File: config.mk
export PLATFORM = ihp-sg13g2
export DESIGN_NAME = riscv_mmio_uart_tx
export DESIGN_NICKNAME = d
export VERILOG_FILES = /design/src/rtl/riscv_mmio_uart_tx.sv
export SDC_FILE = /design/constraint.sdc
export NUM_CORES = 1
export LEC_CHECK = 0
export BUFFER_PORTS_ARGS = -buffer_cell sg13g2_buf_1
export CAP_MARGIN = 20
export CELL_PAD_IN_SITES_DETAIL_PLACEMENT = 1
export CELL_PAD_IN_SITES_GLOBAL_PLACEMENT = 1
export CORE_MARGIN = 25
export CORE_UTILIZATION = 40
export DETAILED_ROUTE_END_ITERATION = 8
export PLACE_DENSITY_LB_ADDON = 0.2
export SYNTH_ARGS = -nofsm -noshare
export SYNTH_HDL_FRONTEND = slang
export SYNTH_SLANG_ARGS = --single-unit
File: constraint.sdc
create_clock -name clk -period 2.9 [get_ports clk]
set_input_delay 0.58 -clock clk [delete_from_list [all_inputs] [get_ports clk]]
set_output_delay 0.58 -clock clk [all_outputs]
set_load 0.05 [all_outputs]
File: src/rtl/riscv_mmio_uart_tx.sv
// -----------------------------------------------------------------------------
// riscv_mmio_uart_tx
//
// Memory-mapped UART transmitter for the multicycle core's data bus. Stores
// push bytes into a small TX FIFO and a single FSM serialises them as 8N1
// frames on tx. Reads are purely combinational and have no side effects,
// because the core provides no read strobe.
//
// Register window (BASE_ADDR, 16-byte aligned), byte offsets:
//   0x0 TXDATA   W: push wdata[7:0]            R: 0
//   0x4 STATUS   R: [0]full [1]empty [2]busy [3]overrun [7:4]count
//                W: wdata[3]=1 clears overrun
//   0x8 BAUDDIV  R/W [15:0]; bit period is BAUDDIV+1 clocks
//   0xC          reads 0, writes ignored
//
// Ports:
//   clk    in   rising-edge clock
//   reset  in   asynchronous, active-high
//   addr   in   byte address from the core; addr[1:0] ignored
//   wdata  in   store data
//   we     in   store strobe, sampled at posedge
//   rdata  out  combinational read data, 0 when hit=0
//   hit    out  combinational address match for the register window
//   tx     out  serial line, idle high, driven from a flop
//   irq    out  registered; 1 when the FIFO is empty and the shifter is idle
// -----------------------------------------------------------------------------
module riscv_mmio_uart_tx #(
  parameter logic [31:0] BASE_ADDR   = 32'hFFFF_FF00,
  parameter int          FIFO_DEPTH  = 8,
  parameter logic [15:0] DEFAULT_DIV = 16'd867
) (
  input  logic        clk,
  input  logic        reset,
  input  logic [31:0] addr,
  input  logic [31:0] wdata,
  input  logic        we,
  output logic [31:0] rdata,
  output logic        hit,
  output logic        tx,
  output logic        irq
);

  localparam int               PTR_W    = (FIFO_DEPTH > 1) ? $clog2(FIFO_DEPTH) : 1;
  localparam int               CNT_W    = PTR_W + 1;
  localparam logic [CNT_W-1:0] DEPTH_C  = CNT_W'(FIFO_DEPTH);
  localparam logic [PTR_W-1:0] LAST_PTR = PTR_W'(FIFO_DEPTH - 1);

  typedef enum logic [1:0] {
    IDLE  = 2'd0,
    START = 2'd1,
    DATA  = 2'd2,
    STOP  = 2'd3
  } state_e;

  // FIFO and register state
  logic [7:0]       mem_q [FIFO_DEPTH];
  logic [PTR_W-1:0] wr_ptr_q, wr_ptr_d;
  logic [PTR_W-1:0] rd_ptr_q, rd_ptr_d;
  logic [CNT_W-1:0] count_q, count_d;
  logic             overrun_q, overrun_d;
  logic [15:0]      bauddiv_q, bauddiv_d;

  // Transmit FSM state
  state_e      state_q;
  logic [7:0]  shift_q;
  logic [15:0] div_q;     // divisor latched at pop, fixed for the whole frame
  logic [15:0] baud_q;
  logic [2:0]  bit_q;
  logic        tx_q;
  logic        irq_q;

  logic [1:0] reg_sel;
  logic       wr_txdata, wr_status, wr_baud;
  logic       fifo_empty, fifo_full, busy, bit_end;
  logic       pop, push_ok;
  logic       unused_bits;

  // ---------------------------------------------------------------------------
  // Address decode
  // ---------------------------------------------------------------------------
  assign hit       = (addr[31:4] == BASE_ADDR[31:4]);
  assign reg_sel   = addr[3:2];
  assign wr_txdata = we & hit & (reg_sel == 2'd0);
  assign wr_status = we & hit & (reg_sel == 2'd1);
  assign wr_baud   = we & hit & (reg_sel == 2'd2);

  assign unused_bits = ^{addr[1:0], wdata[31:16]};

  assign fifo_empty = (count_q == '0);
  assign fifo_full  = (count_q == DEPTH_C);
  assign busy       = (state_q != IDLE);
  assign bit_end    = (baud_q == div_q);

  // The FSM takes a byte whenever it is idle, or at the last clock of a stop
  // bit, so consecutive frames run with no idle gap.
  assign pop = ~fifo_empty & ((state_q == IDLE) | ((state_q == STOP) & bit_end));

  // A push into a full FIFO still fits if a byte leaves in the same clock.
  assign push_ok = wr_txdata & (~fifo_full | pop);

  // ---------------------------------------------------------------------------
  // FIFO / register next state
  // ---------------------------------------------------------------------------
  always_comb begin
    // NOTE: every output gets a default first so no path leaves it unassigned,
    // which would otherwise infer a latch.
    wr_ptr_d  = wr_ptr_q;
    rd_ptr_d  = rd_ptr_q;
    count_d   = count_q;
    overrun_d = overrun_q;
    bauddiv_d = bauddiv_q;

    if (push_ok) wr_ptr_d = (wr_ptr_q == LAST_PTR) ? '0 : wr_ptr_q + 1'b1;
    if (pop)     rd_ptr_d = (rd_ptr_q == LAST_PTR) ? '0 : rd_ptr_q + 1'b1;

    case ({push_ok, pop})
      2'b10:   count_d = count_q + 1'b1;
      2'b01:   count_d = count_q - 1'b1;
      default: count_d = count_q;
    endcase

    // Overrun is sticky until software writes STATUS with bit 3 set.
    if (wr_txdata & ~push_ok)      overrun_d = 1'b1;
    else if (wr_status & wdata[3]) overrun_d = 1'b0;

    if (wr_baud) bauddiv_d = wdata[15:0];
  end

  always_ff @(posedge clk or posedge reset) begin
    // NOTE: sequential state is updated with non-blocking assignments so every
    // flop samples the pre-edge values of the others.
    if (reset) begin
      wr_ptr_q  <= '0;
      rd_ptr_q  <= '0;
      count_q   <= '0;
      overrun_q <= 1'b0;
      bauddiv_q <= DEFAULT_DIV;
    end else begin
      wr_ptr_q  <= wr_ptr_d;
      rd_ptr_q  <= rd_ptr_d;
      count_q   <= count_d;
      overrun_q <= overrun_d;
      bauddiv_q <= bauddiv_d;
    end
  end

  // NOTE: FIFO storage has no reset; count_q guards every read, so stale
  // contents are never observed and the array can map onto plain RAM/flops.
  always_ff @(posedge clk) begin
    if (push_ok) mem_q[wr_ptr_q] <= wdata[7:0];
  end

  // ---------------------------------------------------------------------------
  // Transmit FSM with registered tx and irq
  // ---------------------------------------------------------------------------
  always_ff @(posedge clk or posedge reset) begin
    if (reset) begin
      state_q <= IDLE;
      shift_q <= '0;
      div_q   <= DEFAULT_DIV;
      baud_q  <= '0;
      bit_q   <= '0;
      tx_q    <= 1'b1;
      irq_q   <= 1'b1;
    end else begin
      // tx follows the current state one clock later, so the start bit shows
      // on the line the clock after the pop.
      case (state_q)
        START:   tx_q <= 1'b0;
        DATA:    tx_q <= shift_q[0];
        default: tx_q <= 1'b1;
      endcase
      irq_q <= fifo_empty & ~busy;

      case (state_q)
        IDLE: begin
          if (pop) begin
            shift_q <= mem_q[rd_ptr_q];
            div_q   <= bauddiv_q;
            baud_q  <= '0;
            bit_q   <= '0;
            state_q <= START;
          end
        end
        START: begin
          if (bit_end) begin
            baud_q  <= '0;
            bit_q   <= '0;
            state_q <= DATA;
          end else begin
            baud_q <= baud_q + 1'b1;
          end
        end
        DATA: begin
          if (bit_end) begin
            baud_q  <= '0;
            shift_q <= {1'b0, shift_q[7:1]};
            if (bit_q == 3'd7) state_q <= STOP;
            else               bit_q   <= bit_q + 1'b1;
          end else begin
            baud_q <= baud_q + 1'b1;
          end
        end
        STOP: begin
          if (bit_end) begin
            baud_q <= '0;
            if (pop) begin
              shift_q <= mem_q[rd_ptr_q];
              div_q   <= bauddiv_q;
              bit_q   <= '0;
              state_q <= START;
            end else begin
              state_q <= IDLE;
            end
          end else begin
            baud_q <= baud_q + 1'b1;
          end
        end
        default: state_q <= IDLE;
      endcase
    end
  end

  assign tx  = tx_q;
  assign irq = irq_q;

  // ---------------------------------------------------------------------------
  // Combinational read mux
  // ---------------------------------------------------------------------------
  always_comb begin
    rdata = '0;
    if (hit) begin
      case (reg_sel)
        2'd1:    rdata[7:0]  = {4'(count_q), overrun_q, busy, fifo_empty, fifo_full};
        2'd2:    rdata[15:0] = bauddiv_q;
        default: rdata       = '0;
      endcase
    end
  end

endmodule

; Word-level counts from Yosys, hierarchy flattened
; Memory sizes are Yosys's and may differ from the RTL's.
; Cells that the tools add are included.
[word_totals]
reg_bits = 74
ram_bits = 64
input_bits = 67
out_inout_bits = 35
elab_cells = 101
mem_count = 1
[mem_list]
columns = memory, words, word_bits, rd, rd_ports_with_merged_regs, write_ports, line
row1 = mem_q, 8, 8, 1, 0, 1, 56  ; logic [7:0] mem_q [FIFO_DEPTH];
[classes]
add_sub_neg = 6
eq_ne = 19
n_mux = 34
n_bitwise = 16
n_reduce_logical = 13
[ops]
columns = operator, n
row1 = 2-to-1 mux 16 bit, 5
row2 = one-hot mux 16 bit (2 select lines), 2
row3 = 2-to-1 mux 8 bit, 4
row4 = equality test 28 bit (second input constant), 1
row5 = one-hot mux 8 bit (3 select lines), 1
row6 = 2-to-1 mux 3 bit, 7
row7 = adder 16 x 1 -> 16 bit (second input constant), 1
row8 = equality test 16 bit, 1
row9 = one-hot mux 8 bit (2 select lines), 1
row10 = != test 2 bit (second input constant), 6
row11 = one-hot mux 3 bit (4 select lines), 1
row12 = bitwise AND 1 bit, 10
row13 = 2-to-1 mux 2 bit, 5
row14 = adder 3 x 1 -> 3 bit (second input constant), 3
row15 = equality test 3 bit (second input constant), 3
row16 = equality test 2 bit (second input constant), 4
row17 = one-hot mux 2 bit (4 select lines), 1
row18 = one-hot mux 4 bit (2 select lines), 1
row19 = nonzero test 2 bit, 4
row20 = equality test 2 x 1 -> 1 bit (second input constant), 3
row21 = 2-to-1 mux 1 bit, 5
row22 = AND reduction 5 bit, 1
row23 = adder 4 x 1 -> 4 bit (second input constant), 1
row24 = equality test 4 bit (second input constant), 1
row25 = 11 further kinds, 16

; Logic depth before layout (Yosys ltp)
[logic_depth]
depth_word = 9
depth_mapped = 10
ltp_nobuf = 8

; Worst setup path before layout
; Ideal clock, no wire load.
[synth_path]
path_kind = input to output
start = in addr[26]
end = out rdata[8]
t_arrival_ns = 1.736
slack_ns = 0.584
stages = 6
cell_sequence = nand4_1 -> nor4_1 -> and2_1 -> nand2_1 -> buf_1 -> nor3_1
[synth_via]
elab_chain_cells = 2
[synth_rtl]
columns = element, line
row1 = start: declaration, 34  ; input logic [31:0] addr,
row2 = equality test 28 bit, 81  ; assign hit = (addr[31:4] == BASE_ADDR[31:4]);
row3 = 2-to-1 mux 16 bit, 232  ; if (hit) begin
row4 = end: declaration, 37  ; output logic [31:0] rdata,
; No other way between the ends.

; Worst setup path in the final report
[layout_path]
start = in addr[26]
end = out rdata[4]
; The elaborated chain is that of the path after synthesis.

==> results.py <==
metrics = {
    "outcome": {
        "outcome": "finished with violations",
        "violations": "fanout limit",
    },
    "layout": {
        "fillers": 1947,
        "mostFrequentLayoutCell": "dfrbpq_1",
        "area_delta_synth_final_pct": 19.8,
        "nNetsFinal": 870,
        "diodes": 0,
        "instances_no_fill": 811,
        "drive_gt1_share_pct": 6.41,
        "most-common-layout-cells": "138 x dfrbpq_1, 125 x buf_1, 86 x mux2_1",
    },
    "timing": {
        "drv_fanout": 1,
        "max_freq_mhz": 398,
        "skew_ns": 0.0127,
        "period_needed_ns": 2.51,
        "whs_ns": 0.291,
        "post-route-period-util_pct": 86.7,
        "worstMarginPinSlew_ns": 0.631,
        "setup_tns_ns": 0,
        "rsz0062_at_grt": "false",
        "hold_violations": 0,
        "setup_viol": 0,
        "report.final.slew_viol_count": 0,
        "max-slew-margin-rel_pct": 74.8,
    },
    "power": {
        "p_seq_share_pct": 51.5,
        "comb_power_share_pct": 1.7,
        "p_sw_share_pct": 15.2,
        "switching_power_mw": 0.756,
        "pwr-share-clk_pct": 46.9,
        "max-vdd-ir-drop_uv": 7560,
        "power_density_nw_per_um2": 334,
        "p_leak_nw": 996,
        "p_total_mw": 4.98,
        "p_int_mw": 4.22,
    },
    "route": {
        "wl_per_cell_um": 31.0,
        "vias": 4881,
        "dr.pass1.iters": 4,
        "drtIter0Drc": 248,
        "routed_wl_um": 25100,
        "drc": 0,
        "viasPerCell": 6.02,
        "drt.antenna.violating_nets": 0,
    },
    "critical_path": {
        "path_cells": "buf_1 > nand4_1 > nor4_1 > and2_1 > nand2_1 > buf_1 > buf_1 > nor2_1 > buf_1",
        "path_buf_inv": 4,
        "path_common_cell": "buf_1",
        "path_class": "in2out",
        "critPathMaxFanout": 7,
        "crit_required_ns": 2.32,
        "startpoint": "addr[26]",
        "critPathCapture": "rdata[4]",
        "cp_top_family": "simple AND/OR/NAND/NOR gates",
        "r2r-start": "baud_q[11]",
        "cp-end-kind": "output port",
        "cp-start-kind": "primary input",
        "worst_ep_arrival_time_ns": 1.93,
        "reg2reg_depth": 7,
        "r2r_slack_ns": 0.78,
        "critPathSlowestCell": "buf_1",
        "worst_path_largest_cell_delay_ns": 0.24,
        "worst-path-stages": 9,
        "r2r-end": "shift_q[2]",
    },
    "clocking": {
        "cts_tree": "built",
        "cts-buffers-inserted": 49,
        "insertion_delay_ns": 0.37,
        "clk_pin_slew_ns": 0.02,
        "h-tree-depth": 5,
        "root_buffer": "buf_8",
        "cts_max_path_buffers": 3,
        "cts_resized": 0,
        "cts_hold_buf": 0,
        "post-cts-setup-buffers": 0,
        "clock_sinks": 138,
    },
    "place": {
        "dp_cells": 752,
        "io_buffers": 67,
        "place_hpwl_um": 19700,
        "routabilityCongestion": 0.509,
    },
    "die": {
        "initial_core_util_pct": 40.7,
        "rows": 46,
        "die_area_um2": 51200,
        "taps": 0,
        "die_x_um": 226,
        "die_y_um": 226,
        "boundaryPins": 102,
        "coreArea_um2": 30500,
    },
    "synth": {
        "ys_seq_area_share_pct": 54.3,
        "synth_compound_area_share_pct": 5.76,
        "synth_comb_area_leader": "multiplexers",
        "synthCells": 614,
        "synth-seq-cells": 138,
        "ys.flop_type": "dfrbpq_1",
        "ys_warn_count": 1,
        "avgSynthCellArea_um2": 20.3,
        "synthesis.area_um2": 12400,
        "synthMuxAreaShare_pct": 17.4,
        "synth_cell_types": 31,
        "synth-xor-area-share_pct": 4.55,
        "synth-simple-area-share_pct": 12.4,
    },
    "worst_hold_path": {
        "min_path_type": "reg2reg",
        "min_from": "shift_q[6]",
    },
    "global_route": {
        "grt.total_usage_pct": 6.63,
        "grt_remaining_overflow": 0,
        "grt_max_degree": 17,
        "antenna_found_initial": 0,
        "grt_pass1_vias": 5436,
        "grt_first_pass_wirelength_um": 39100,
    },
    "job": {
        "maxCapViolations": 0,
    },
}
## cells by family after synthesis
logic type | Yosys count
other | 2
muxes | 102
and+or+nand+nor | 177
buffers and inverters | 82
xor gates and xnor gates | 39
DFF | 138
AOI/OAI and AO/OA | 74
## routing by layer
layer   wire length [µm]  track usage [%]  part of all wire, %  vias to the layer above
Metal3              9950             9.79                   40                       58
Metal4               501            0.162                  2.0                        0
Metal1                 -                -                    -                     2558
Metal5                 0                0                    0                        -
Metal2             14700             17.4                   58                     2265
## power by group through the flow
stage / Clock [mW] / Combinational (mW) / Sequential, mW
5_1_grt: 2.45 / 0.0938 / 2.56
4_1_cts: 2.36 / 0.0821 / 2.56
2_1_floorplan: 0 / 0.0553 / 2.59
3_5_place_dp: 0 / 0.0816 / 2.58
6_report: 2.33 / 0.0842 / 2.56
3_3_place_gp: 0 / 0.0799 / 2.58
## metrics by stage
stage | area, µm² | worst slack (ns) | util (%)
6_report | 14900 | 0.386 | 48.8
3_3_place_gp | 13300 | 0.353 | 43.7
3_5_place_dp | 13300 | 0.347 | 43.7
2_1_floorplan | 13000 | 0.584 | -
5_1_grt | 14900 | 0.202 | 48.8
4_1_cts | 14900 | 0.342 | 48.8
## worst min-delay path by stage
| stage | slack [ns] | end | depth (start not counted) |
|---|---|---|---|
| global placement | 0.27 | shift_q[4] | 2 |
| finish | 0.29 | shift_q[6] | 2 |
| global route | 0.31 | shift_q[5] | 2 |
| floorplan | 0.26 | tx | 1 |
| detailed placement | 0.28 | shift_q[6] | 2 |
| CTS | 0.29 | shift_q[6] | 2 |
## synthesized netlist by cell type (all sizes together), types with 16 or more instances
| cell type | instances | area, µm² |
|---|---|---|
| dfrbpq | 138 | 6760 |
| mux2 | 86 | 1560 |
| buf | 67 | 584 |
| nor2 | 42 | 305 |
| nand2 | 38 | 276 |
| a21oi | 35 | 318 |
| o21ai | 23 | 209 |
| xnor2 | 21 | 305 |
| xor2 | 18 | 261 |
| nand4 | 17 | 185 |
| mux4 | 16 | 610 |
## sequential cells by signal (all words and copies together) (netlist names)
signal / count
shift_q: 8
div_q: 16
bit_q: 3
count_q: 4
irq: 1
overrun_q: 1
mem_q: 64
tx: 1
baud_q: 16
wr_ptr_q: 3
state_q: 2
rd_ptr_q: 3
bauddiv_q: 16
## worst reg2reg max path, delay by kind of cell, from the launching register on
family / cells / stage delay [ns]
AOI/OAI and AO/OA: 2 / 0.52
xor gates and xnor gates: 1 / 0.15
buffers and inverters: 2 / 0.35
DFF: 1 / 0.25
and+or+nand+nor: 2 / 0.72
## cell type report
class | count | area (µm²) | area share, %
tie | 80 | 581 | 3.90
clock buffer | 49 | 1500 | 10.1
multi-input combinational | 392 | 5000 | 33.5
inverter | 15 | 81.6 | 0.548
clock inverter | 10 | 54.4 | 0.365
timing repair buffer | 127 | 925 | 6.21
sequential | 138 | 6760 | 45.4
No activity file was read; power rests on OpenSTA's default activity.
